--- src/rtl/pic_bus_master.sv ---
// CPU-side bus initiator for an 8259A PIC: turns single-cycle init/op requests
// into registered CS_n/WR_n/RD_n/A0/D cycles with programmable setup/pulse/hold.
module pic_bus_master #(
    parameter int SETUP_CYC = 1,
    parameter int PULSE_CYC = 2,
    parameter int HOLD_CYC  = 1
) (
    input  logic       clk,
    input  logic       reset,
    input  logic       init_req,
    input  logic [7:0] icw1,
    input  logic [7:0] icw2,
    input  logic [7:0] icw3,
    input  logic [7:0] icw4,
    input  logic       op_req,
    input  logic [1:0] op_sel,
    input  logic [7:0] op_data,
    input  logic       rd_a0,
    output logic       busy,
    output logic       done,
    output logic [7:0] rd_data,
    output logic       rd_valid,
    output logic       err,
    output logic       inited,
    output logic       cs_n,
    output logic       wr_n,
    output logic       rd_n,
    output logic       a0,
    output logic [7:0] d_out,
    output logic       d_oe,
    input  logic [7:0] d_in
);

    typedef enum logic [2:0] {IDLE, SETUP, STROBE, HOLD, RECOV} state_t;

    localparam logic [3:0] SETUP_LAST = 4'(SETUP_CYC - 1);
    localparam logic [3:0] PULSE_LAST = 4'(PULSE_CYC - 1);
    localparam logic [3:0] HOLD_LAST  = 4'(HOLD_CYC - 1);

    state_t          state_reg, state_next;
    logic [3:0]      cnt_reg, cnt_next;
    logic [1:0]      idx_reg, idx_next;
    logic [2:0]      len_reg, len_next;
    logic            is_read_reg, is_read_next;
    logic            is_init_reg, is_init_next;
    logic [3:0]      seq_a0_reg, seq_a0_next;
    logic [3:0][7:0] seq_d_reg, seq_d_next;

    logic       busy_reg, busy_next;
    logic       done_reg, done_next;
    logic [7:0] rd_data_reg, rd_data_next;
    logic       rd_valid_reg, rd_valid_next;
    logic       err_reg, err_next;
    logic       inited_reg, inited_next;
    logic       cs_n_reg, cs_n_next;
    logic       wr_n_reg, wr_n_next;
    logic       rd_n_reg, rd_n_next;
    logic       a0_reg, a0_next;
    logic [7:0] d_out_reg, d_out_next;
    logic       d_oe_reg, d_oe_next;

    logic            load;
    logic            ld_a0;
    logic [7:0]      ld_d;
    logic            ld_rd;
    logic [3:0][7:0] init_d;
    logic [2:0]      init_len;
    logic            op_a0;
    logic [7:0]      op_byte;

    // Init list is packed densely: ICW3/ICW4 slide down when ICW3 is skipped.
    always_comb begin
        init_d    = '0;
        init_d[0] = icw1 | 8'h10;
        init_d[1] = icw2;
        init_len  = 3'd2;
        if (!icw1[1]) begin
            init_d[init_len[1:0]] = icw3;
            init_len = init_len + 3'd1;
        end
        if (icw1[0]) begin
            init_d[init_len[1:0]] = icw4;
            init_len = init_len + 3'd1;
        end
    end

    always_comb begin
        op_a0   = 1'b0;
        op_byte = op_data;
        case (op_sel)
            2'b00:   op_a0 = 1'b1;
            2'b01:   op_byte = {op_data[7:5], 2'b00, op_data[2:0]};
            2'b10:   op_byte = {1'b0, op_data[6:5], 2'b01, op_data[2:0]};
            default: op_a0 = rd_a0;
        endcase
    end

    always_comb begin
        state_next    = state_reg;
        cnt_next      = cnt_reg;
        idx_next      = idx_reg;
        len_next      = len_reg;
        is_read_next  = is_read_reg;
        is_init_next  = is_init_reg;
        seq_a0_next   = seq_a0_reg;
        seq_d_next    = seq_d_reg;
        busy_next     = busy_reg;
        done_next     = 1'b0;
        rd_data_next  = rd_data_reg;
        rd_valid_next = 1'b0;
        err_next      = 1'b0;
        inited_next   = inited_reg;
        cs_n_next     = cs_n_reg;
        wr_n_next     = wr_n_reg;
        rd_n_next     = rd_n_reg;
        a0_next       = a0_reg;
        d_out_next    = d_out_reg;
        d_oe_next     = d_oe_reg;
        load          = 1'b0;
        ld_a0         = 1'b0;
        ld_d          = '0;
        ld_rd         = 1'b0;

        case (state_reg)
            IDLE: begin
                if (init_req) begin
                    load         = 1'b1;
                    ld_d         = init_d[0];
                    seq_a0_next  = 4'b1110;
                    seq_d_next   = init_d;
                    len_next     = init_len;
                    idx_next     = 2'd0;
                    is_read_next = 1'b0;
                    is_init_next = 1'b1;
                    inited_next  = 1'b0;
                    err_next     = op_req;
                end else if (op_req) begin
                    if (!inited_reg) begin
                        err_next = 1'b1;
                    end else begin
                        load          = 1'b1;
                        ld_a0         = op_a0;
                        ld_d          = op_byte;
                        ld_rd         = (op_sel == 2'b11);
                        seq_a0_next   = {3'b000, op_a0};
                        seq_d_next    = '0;
                        seq_d_next[0] = op_byte;
                        len_next      = 3'd1;
                        idx_next      = 2'd0;
                        is_read_next  = (op_sel == 2'b11);
                        is_init_next  = 1'b0;
                    end
                end
            end
            SETUP: begin
                if (cnt_reg == SETUP_LAST) begin
                    state_next = STROBE;
                    cnt_next   = '0;
                    if (is_read_reg) rd_n_next = 1'b0;
                    else             wr_n_next = 1'b0;
                end else begin
                    cnt_next = cnt_reg + 4'd1;
                end
            end
            STROBE: begin
                if (cnt_reg == PULSE_LAST) begin
                    state_next = HOLD;
                    cnt_next   = '0;
                    wr_n_next  = 1'b1;
                    rd_n_next  = 1'b1;
                    // rd_n is still low this cycle, so the PIC is driving d_in.
                    if (is_read_reg) rd_data_next = d_in;
                end else begin
                    cnt_next = cnt_reg + 4'd1;
                end
            end
            HOLD: begin
                if (cnt_reg == HOLD_LAST) begin
                    state_next = RECOV;
                    cnt_next   = '0;
                    cs_n_next  = 1'b1;
                    d_oe_next  = 1'b0;
                end else begin
                    cnt_next = cnt_reg + 4'd1;
                end
            end
            RECOV: begin
                if (({1'b0, idx_reg} + 3'd1) < len_reg) begin
                    idx_next = idx_reg + 2'd1;
                    load     = 1'b1;
                    ld_a0    = seq_a0_reg[idx_next];
                    ld_d     = seq_d_reg[idx_next];
                    ld_rd    = is_read_reg;
                end else begin
                    state_next    = IDLE;
                    busy_next     = 1'b0;
                    done_next     = 1'b1;
                    rd_valid_next = is_read_reg;
                    if (is_init_reg) inited_next = 1'b1;
                end
            end
            default: state_next = IDLE;
        endcase

        if (state_reg != IDLE && (init_req || op_req)) err_next = 1'b1;

        if (load) begin
            state_next = SETUP;
            cnt_next   = '0;
            busy_next  = 1'b1;
            cs_n_next  = 1'b0;
            a0_next    = ld_a0;
            d_oe_next  = !ld_rd;
            if (!ld_rd) d_out_next = ld_d;
        end
    end

    always_ff @(posedge clk or posedge reset) begin
        if (reset) begin
            state_reg    <= IDLE;
            cnt_reg      <= '0;
            idx_reg      <= '0;
            len_reg      <= '0;
            is_read_reg  <= 1'b0;
            is_init_reg  <= 1'b0;
            seq_a0_reg   <= '0;
            busy_reg     <= 1'b0;
            done_reg     <= 1'b0;
            rd_data_reg  <= '0;
            rd_valid_reg <= 1'b0;
            err_reg      <= 1'b0;
            inited_reg   <= 1'b0;
            cs_n_reg     <= 1'b1;
            wr_n_reg     <= 1'b1;
            rd_n_reg     <= 1'b1;
            a0_reg       <= 1'b0;
            d_out_reg    <= '0;
            d_oe_reg     <= 1'b0;
        end else begin
            state_reg    <= state_next;
            cnt_reg      <= cnt_next;
            idx_reg      <= idx_next;
            len_reg      <= len_next;
            is_read_reg  <= is_read_next;
            is_init_reg  <= is_init_next;
            seq_a0_reg   <= seq_a0_next;
            busy_reg     <= busy_next;
            done_reg     <= done_next;
            rd_data_reg  <= rd_data_next;
            rd_valid_reg <= rd_valid_next;
            err_reg      <= err_next;
            inited_reg   <= inited_next;
            cs_n_reg     <= cs_n_next;
            wr_n_reg     <= wr_n_next;
            rd_n_reg     <= rd_n_next;
            a0_reg       <= a0_next;
            d_out_reg    <= d_out_next;
            d_oe_reg     <= d_oe_next;
        end
    end

    genvar gi;
    generate
        for (gi = 0; gi < 4; gi++) begin : g_seq
            always_ff @(posedge clk or posedge reset) begin
                if (reset) seq_d_reg[gi] <= '0;
                else       seq_d_reg[gi] <= seq_d_next[gi];
            end
        end
    endgenerate

    assign busy     = busy_reg;
    assign done     = done_reg;
    assign rd_data  = rd_data_reg;
    assign rd_valid = rd_valid_reg;
    assign err      = err_reg;
    assign inited   = inited_reg;
    assign cs_n     = cs_n_reg;
    assign wr_n     = wr_n_reg;
    assign rd_n     = rd_n_reg;
    assign a0       = a0_reg;
    assign d_out    = d_out_reg;
    assign d_oe     = d_oe_reg;

endmodule

--- config.mk ---
export PLATFORM = asap7
export DESIGN_NAME = pic_bus_master
export DESIGN_NICKNAME = d
export VERILOG_FILES = /design/src/rtl/pic_bus_master.sv
export SDC_FILE = /design/constraint.sdc
export NUM_CORES = 1
export LEC_CHECK = 0
export BUFFER_PORTS_ARGS = -buffer_cell BUFx2_ASAP7_75t_R
export CAP_MARGIN = 40
export CORE_UTILIZATION = 50
export CORNER = WC
export DETAILED_ROUTE_END_ITERATION = 16
export GPL_ROUTABILITY_DRIVEN = 0
export PLACE_DENSITY_LB_ADDON = 0.25
export SYNTH_ARGS = -nofsm -noshare
export SYNTH_HDL_FRONTEND = slang
export SYNTH_SLANG_ARGS = --single-unit
--- constraint.sdc ---
# times in ps, capacitances in fF
create_clock -name clk -period 1040 [get_ports clk]
set_input_delay 156 -clock clk [delete_from_list [all_inputs] [get_ports clk]]
set_output_delay 156 -clock clk [all_outputs]
set_load 3 [all_outputs]
==> flow_summary.yaml, run 1 <==
final_layout:
  synthToLayoutAreaGrowth_pct: 16.7
  largest_reg_flops: 32
  fin_cells: 637
  fin_util_pct: 59.5
  drive_gt1_share_pct: 32.3
  fin_nets: 607
  num_antenna_cells: 0
  final_area_um2: 69.7
yosys:
  ys_seq_area_share_pct: 46.3
  synth_flop_cell: "DFFASRHQNx1"
  yosys.area_share.simple_pct: 12.9
  synth_cells: 429
  yosys_warnings: 1
  synth_compound_area_share_pct: 28.5
  synth_comb_area_leader: "compound AO/OA/AOI/OAI gates"
  synth_xor_area_share_pct: 0.537
  synth_area_um2: 59.7
  ys_async_sr_fraction_pct: 100
  synthAdderAreaFrac_pct: 0.220
  ys_types: 32
  synth_seq_cells: 73
  synth.avg_cell_area_um2: 0.139
power:
  powerDensity_nw_per_um2: 4230
  seqPwrFrac_pct: 37.5
  p_sw_share_pct: 36.5
  max-vdd-ir-drop_v: 0.00220
  p_switching_mw: 0.107
  p_comb_share_pct: 46.9
  p_clk_share_pct: 15.6
  p_leak_nw: 645
  intPower_mw: 0.186
  power_mw: 0.295
cts:
  cts_tree: "built"
  postCtsSetupRepairBufs: 0
  clkTransAtPathRegs_ps: 33
  clk_latency_ps: 90
  cts_max_path_buffers: 2
  cts-buffers-inserted: 9
  cts_root_buffer: "BUFx4"
  clkSinkCount: 73
  cts_resized: 0
  cts_hold_buf: 0
  htree_levels: 3
timing:
  fin_skew_ps: 5.68
  fin_ws_ps: 388
  hold_viol: 0
  fin_crit_ps: 652
  min_period_over_period_pct: 62.7
  tightest_slew_ps: 231
  final-setup-viol-count: 0
  max_freq_mhz: 1530
  whs_ps: 83.2
  slew_viol_final: 0
  rsz0062_at_grt: "false"
  setup_total_negative_slack_ps: 0
  max-slew-margin-rel_pct: 27.8
place:
  placed_area_um2: 67.9
  port-buffer-count: 79
  placed_cells: 621
  dp_hpwl_um: 860
  preCtsSetupSlack_ps: 379
setup_path:
  ff2ff_path_depth: 6
  r2r_setup_slack_ps: 388
  critPathMaxFanout: 32
  worstReg2RegStart: "state_reg[2]"
  critPathLaunchType: "flip-flop"
  crit_end: "idx_reg[1]"
  endpoint_kind: "flip-flop"
  cp_data_required_time_ps: 1102
  reg2reg_to: "idx_reg[1]"
  critical_path_class: "reg2reg"
  cp-startpoint: "state_reg[2]"
  cp_data_arrival_time_ps: 714
global_route:
  grt_max_degree: 43
  grt_use_m4_pct: 2.33
  grt_pass1_vias: 3958
  grt_util_m2_pct: 20.5
  use_m3_pct: 16.6
  grt.total_usage_pct: 8.68
  gr-total-overflow: 0
  top_usage_layer: "M2"
  grt_first_pass_wirelength_mm: 1.87
floorplanning:
  row_count: 40
  ios: 81
  chipWidth_um: 12.9
  start_util_pct: 50.9
  die_y_um: 12.9
  coreArea_um2: 117
  die_area_um2: 167
route:
  drt_iter0_drc: 149
  drt-m2-wl_um: 421
  via_count: 4236
  ant_nets: 0
  routed_wl_mm: 1.15
  vias_per_cell: 6.65
  m3WireLength_um: 556
  drc: 0
  route.m4.wl_um: 123
  wire_per_inst_um: 1.80
  drt_first_pass_iters: 4
outcome:
  status: "finished, final reports clean"
run:
  drv_cap: 0
hold_path:
  hold_depth: 1
  hp-class: "reg2reg"
  min_from: "rd_n"
logic make-up (layout without fill, tap and decap cells):
family	count (synthesis)	count (layout)
simple gates	84	84
xor+xnor	2	2
other cells	1	73
flops	73	73
buf+inv	120	176
fa+ha+maj	1	1
compound gates	148	148
how the worst min path moves through the flow:
stage	end	slack (ps)
3_5_place_dp	seq_a0_reg[0]	84
3_3_place_gp	wr_n	82
2_1_floorplan	seq_a0_reg[0]	78
4_1_cts	seq_a0_reg[0]	83
6_report	rd_n	83
5_1_grt	seq_d_reg[24]	85
per-layer routing:
layer	vias up	share of wire, %
M7	-	0
M6	0	0
M5	0	4.0
M4	55	11
M3	264	48
M2	2302	37
M1	1615	-
critical path, cell delays in order (launching register included):
cell         delay, ps
DFFASRHQNx1        163
AND3x1              51
BUFx2               74
NAND2x1            103
BUFx2              100
AND2x2              69
OA31x2              50
cells in the mapped netlist (all sizes together) (2+ instances only):
master	count	area share (%)
AND4	5	0.85
AO32	24	4.7
OR3	5	0.73
NOR2	11	1.6
AO21	45	6.6
XOR2	2	0.54
DFFASRHQN	73	46
OA31	2	0.73
NAND3	2	0.54
AND2	18	2.6
AOI21	4	0.78
OAI21	6	1.2
OA21	32	5.5
AND3	14	2.1
INV	76	5.6
BUF	44	5.9
AO22	15	3.3
NAND2	23	3.5
AO211	9	3.5
OR2	3	0.44
OA211	10	2.0
power groups by stage:
stage	clock, mW	sequential, mW	combinational, mW
finish	0.0461	0.110	0.138
global route	0.0487	0.112	0.146
CTS	0.0464	0.111	0.138
detailed placement	0	0.112	0.138
global placement	0	0.112	0.136
floorplan	0	0.106	0.134
placed cells by master (no fill, tap or decap), types with 3 or more instances in the layout:
master and instances:
INVx1 74, AND2x2 18, AO22x1 15, NOR2x1 11
AND4x1 5, OR2x2 3, OA211x2 10, AO211x2 9
OA21x2 32, BUFx4 9, TIEHIx1 73, AND3x1 14
AO21x1 45, OR3x1 5, OAI21x1 6, AOI21x1 4
DFFASRHQNx1 73, NAND2x1 22, AO32x1 24, BUFx2 86
BUFx8 3
layout make-up:
class,count,area (um2)
clock buffers,15,1.79
clock inverters,1,0.0729
repair buffers,84,6.12
fillers,647,47.5
well taps,80,2.33
flip-flops and latches,73,27.7
inverters,76,3.37
multi-input cells,235,25.2
tie cells,73,3.19
Note: power is estimated with default switching activity, not from simulation.
==> run 2: changes to the inputs <==
clock period = 580 ps   (was 1040 ps; I/O delays follow)
==> flow_summary.yaml, run 2 (synthesis results as in run 1) <==
outcome:
  status: "finished, final reports clean"
timing:
  rsz0062_at_grt: "false"
  final-setup-viol-count: 0
  max_freq_mhz: 1970
  setup_total_negative_slack_ps: 0
  fin_skew_ps: 6.25
  fin_crit_ps: 507
  tightest_slew_ps: 216
  hold_viol: 0
  slew_viol_final: 0
  min_period_over_period_pct: 87.4
  max-slew-margin-rel_pct: 32.4
place:
  dp_hpwl_um: 890
  port-buffer-count: 79
  placed_area_um2: 68.5
cts:
  cts_max_path_buffers: 2
  cts_resized: 0
  cts_hold_buf: 0
  cts_root_buffer: "BUFx4"
  cts-buffers-inserted: 9
  clk_latency_ps: 91
  postCtsSetupRepairBufs: 0
  cts_tree: "built"
  clkTransAtPathRegs_ps: 35
  htree_levels: 3
  clkSinkCount: 73
floorplanning:
  row_count: 40
  die_y_um: 12.9
  chipWidth_um: 12.9
  die_area_um2: 167
  ios: 81
  start_util_pct: 50.9
  coreArea_um2: 117
power:
  p_switching_mw: 0.194
  seqPwrFrac_pct: 36.6
  powerDensity_nw_per_um2: 7560
  p_leak_nw: 656
  intPower_mw: 0.337
  p_clk_share_pct: 15.5
  p_comb_share_pct: 47.9
  p_sw_share_pct: 36.5
  max-vdd-ir-drop_v: 0.00395
setup_path:
  critical_path_class: "reg2reg"
  critPathLaunchType: "flip-flop"
  cp_slowest_cell: "DFFASRHQNx1"
  endpoint_kind: "flip-flop"
  cp_data_arrival_time_ps: 569
  cp_data_required_time_ps: 642
  r2r_setup_slack_ps: 73
  slowest_delay_ps: 122
  path_cells: "NAND2x1, OR2x2, AOI211x1, BUFx2, AO32x1, OA21x2"
  critPathMaxFanout: 14
  reg2reg_to: "d_out[0]"
  ff2ff_path_depth: 6
  worstReg2RegStart: "state_reg[1]"
global_route:
  grt_first_pass_wirelength_mm: 1.88
  gr-total-overflow: 0
  grt.total_usage_pct: 8.74
  grt_pass1_vias: 4065
  grt_max_degree: 42
route:
  routed_wl_mm: 1.17
  drc: 0
  wire_per_inst_um: 1.81
  vias_per_cell: 6.65
  drt_iter0_drc: 102
  via_count: 4287
  ant_nets: 0
  drt_first_pass_iters: 4
final_layout:
  num_antenna_cells: 0
  final_cell_mix: "BUFx2 (92), INVx1 (74), DFFASRHQNx1 (73), TIEHIx1 (73), AO21x1 (45)"
  largest_reg_flops: 32
  nFillCells: 687
  synthToLayoutAreaGrowth_pct: 17.8
  final_area_um2: 70.4
  layout_commonest_cell: "BUFx2"
  drive_gt1_share_pct: 33.3
  fin_nets: 615
hold_path:
  hold_depth: 2
  hp-class: "in2reg"
  min_from: "icw4[5]"
  min_to: "seq_d_reg[29]"
run:
  drv_cap: 0
## run 2: changes by cell type in the layout (fill, tap and decap cells not counted), sizes merged
cell  before  now
BUF       99  107
## run 2: how the worst max path moves through the flow
| stage | startpoint | end | cells past startpoint |
|---|---|---|---|
| finish | state_reg[1] | d_out[0] | 6 |
| global route | state_reg[1] | d_out[0] | 6 |
| CTS | state_reg[0] | d_out[0] | 6 |
| detailed placement | state_reg[1] | d_out[0] | 6 |
| global placement | state_reg[1] | d_out[0] | 6 |
| floorplan | reset | cs_n | 1 |
## run 2: stage by stage
step / instances / power [mW] / setup WS, ps / hold WS [ps] / utilization [%]
3_5_place_dp: 629 / 0.452 / 79.0 / 82.0 / 58.4
4_1_cts: 645 / 0.533 / 72.9 / 20.3 / 60.0
2_1_floorplan: 501 / 0.430 / 41.2 / 78.4 / -
6_report: 645 / 0.532 / 72.8 / 20.8 / 60.0
3_3_place_gp: 629 / 0.447 / 84.0 / 82.0 / 58.4
5_1_grt: 645 / 0.553 / 47.5 / 15.0 / 60.0
## run 2: worst max-delay path: cells and delay by family, from the launching register on
family	cells	cell delay [ps]
and+or+nand+nor	2	93
AOI/OAI and AO/OA	3	170
DFF	1	122
buffers and inverters	1	91
## run 2: cell type report
class / count / area (um2) / area share (%)
flip-flops and latches: 73 / 27.7 / 39.3
clock inverters: 1 / 0.0729 / 0.104
inverters: 76 / 3.37 / 4.79
well taps: 80 / 2.33 / 3.32
clock buffers: 15 / 1.79 / 2.55
repair buffers: 92 / 6.77 / 9.61
tie cells: 73 / 3.19 / 4.54
multi-input cells: 235 / 25.2 / 35.8
## run 2: power groups by stage
stage	clock network [mW]	logic, mW	registers, mW
after CTS	0.0833	0.255	0.195
final	0.0827	0.255	0.195
after global placement	0	0.251	0.197
after global routing	0.0869	0.268	0.198
after detailed placement	0	0.254	0.198
after floorplan	0	0.240	0.190
## run 2: metal layers
layer	vias to the layer above	GRT usage [%]	routed length (um)
M4	54	2.91	117
M3	253	16.9	556
M6	0	0	0
M5	2	3.16	46
M1	1631	-	-
M2	2347	20.2	447
M7	-	0	0
==> run 3: changes to the inputs <==
CELL_PAD_IN_SITES_DETAIL_PLACEMENT = 1   (was not set)
CELL_PAD_IN_SITES_GLOBAL_PLACEMENT = 1   (was not set)
CORE_UTILIZATION = 41   (was 50)
==> flow_summary.yaml, run 3 (synthesis results as in run 1) <==
outcome:
  status: "finished, final reports clean"
route:
  vias_per_cell: 6.65
  wire_per_inst_um: 1.94
  ant_nets: 0
  routed_wl_mm: 1.27
  drt_iter0_drc: 77
  drt_first_pass_iters: 4
  via_count: 4335
  drc: 0
timing:
  hold_viol: 0
  fin_skew_ps: 6.99
  max-slew-margin-rel_pct: 23.8
  final-setup-viol-count: 0
  max_freq_mhz: 1980
  rsz0062_at_grt: "false"
  slew_viol_final: 0
  tightest_slew_ps: 244
  min_period_over_period_pct: 87.1
  whs_ps: 20.6
  fin_ws_ps: 74.8
  fin_crit_ps: 505
  setup_total_negative_slack_ps: 0
final_layout:
  final_cell_mix: "BUFx2 (91), INVx1 (74), DFFASRHQNx1 (73), TIEHIx1 (73), AO21x1 (45)"
  largest_reg_flops: 32
  synthToLayoutAreaGrowth_pct: 18.2
  layout_commonest_cell: "BUFx2"
  fin_cells: 652
  fin_nets: 615
  drive_gt1_share_pct: 33.2
  num_antenna_cells: 0
  nFillCells: 988
  fin_util_pct: 49.4
cts:
  htree_levels: 3
  postCtsSetupRepairBufs: 0
  cts_root_buffer: "BUFx4"
  cts_resized: 0
  cts_hold_buf: 0
  cts-buffers-inserted: 9
  cts_max_path_buffers: 2
  clkTransAtPathRegs_ps: 36
  cts_tree: "built"
  clkSinkCount: 73
  clk_latency_ps: 93
place:
  dp_hpwl_um: 961
  preCtsSetupSlack_ps: 80.5
  placed_cells: 637
  port-buffer-count: 79
setup_path:
  crit_end: "d_out[0]"
  cp_data_required_time_ps: 643
  reg2reg_to: "d_out[0]"
  r2r_setup_slack_ps: 75
  ff2ff_path_depth: 5
  cp-startpoint: "state_reg[2]"
  worstReg2RegStart: "state_reg[2]"
  critical_path_class: "reg2reg"
  cp_data_arrival_time_ps: 568
  critPathLaunchType: "flip-flop"
  endpoint_kind: "flip-flop"
  critPathMaxFanout: 13
floorplanning:
  die_area_um2: 198
  die_y_um: 14.1
  chipWidth_um: 14.1
  ios: 81
  row_count: 44
  coreArea_um2: 143
  start_util_pct: 41.7
hold_path:
  hp-class: "in2reg"
  hold_depth: 2
global_route:
  grt_max_degree: 50
  use_m3_pct: 15.8
  top_usage_layer: "M2"
  grt_use_m4_pct: 2.00
  grt_first_pass_wirelength_mm: 2.02
  gr-total-overflow: 0
  grt_util_m2_pct: 18.7
  grt.total_usage_pct: 8.10
  grt_pass1_vias: 4185
run:
  drv_cap: 0
power:
  max-vdd-ir-drop_v: 0.00154
  p_leak_nw: 657
  powerDensity_nw_per_um2: 7590
[run 3: metal layers]
layer | share of wire [%] | wire [um]
M7 | 0 | 0
M6 | 0 | 0
M5 | 4.0 | 50
M4 | 7.1 | 90
M3 | 48 | 604
M2 | 41 | 520
[run 3: worst min-delay path by stage]
stage,to,start,slack [ps]
after detailed placement,seq_a0_reg[0],seq_a0_reg[0],82
after global placement,rd_n,rd_n,82
after floorplan,seq_a0_reg[0],seq_a0_reg[0],78
final,seq_d_reg[30],icw4[6],21
after global routing,seq_d_reg[30],icw4[6],15
after CTS,seq_d_reg[30],icw4[6],17
[run 3: metrics by stage]
step | cell area (um2) | total power [mW]
2_1_floorplan | 62.9 | 0.430
3_3_place_gp | 68.7 | 0.450
3_5_place_dp | 68.7 | 0.454
4_1_cts | 70.6 | 0.539
5_1_grt | 70.6 | 0.558
6_report | 70.6 | 0.536
[run 3: cell type report]
cell class              count  area, um2  share of cell area [%]
repair buffers             92       6.75                    9.56
inverters                  76       3.37                    4.77
multi-input cells         235       25.2                    35.6
tie cells                  73       3.19                    4.52
clock buffers              14       1.82                    2.58
flip-flops and latches     73       27.7                    39.2
clock inverters             1     0.0729                   0.103
well taps                  88       2.57                    3.63
[run 3: critical path: stages, from the launching register on]
cell and delay (ps):
DFFASRHQNx1 148, OR2x2 59, AOI211x1 83, BUFx2 90
AO32x1 57, OA21x2 33
[run 3: report_power, final]
group,internal [mW],total (mW),switching (mW)
Clock,0.0460,0.0850,0.0390
Combinational,0.126,0.257,0.131
Sequential,0.167,0.194,0.0267
Total,0.339,0.536,0.196
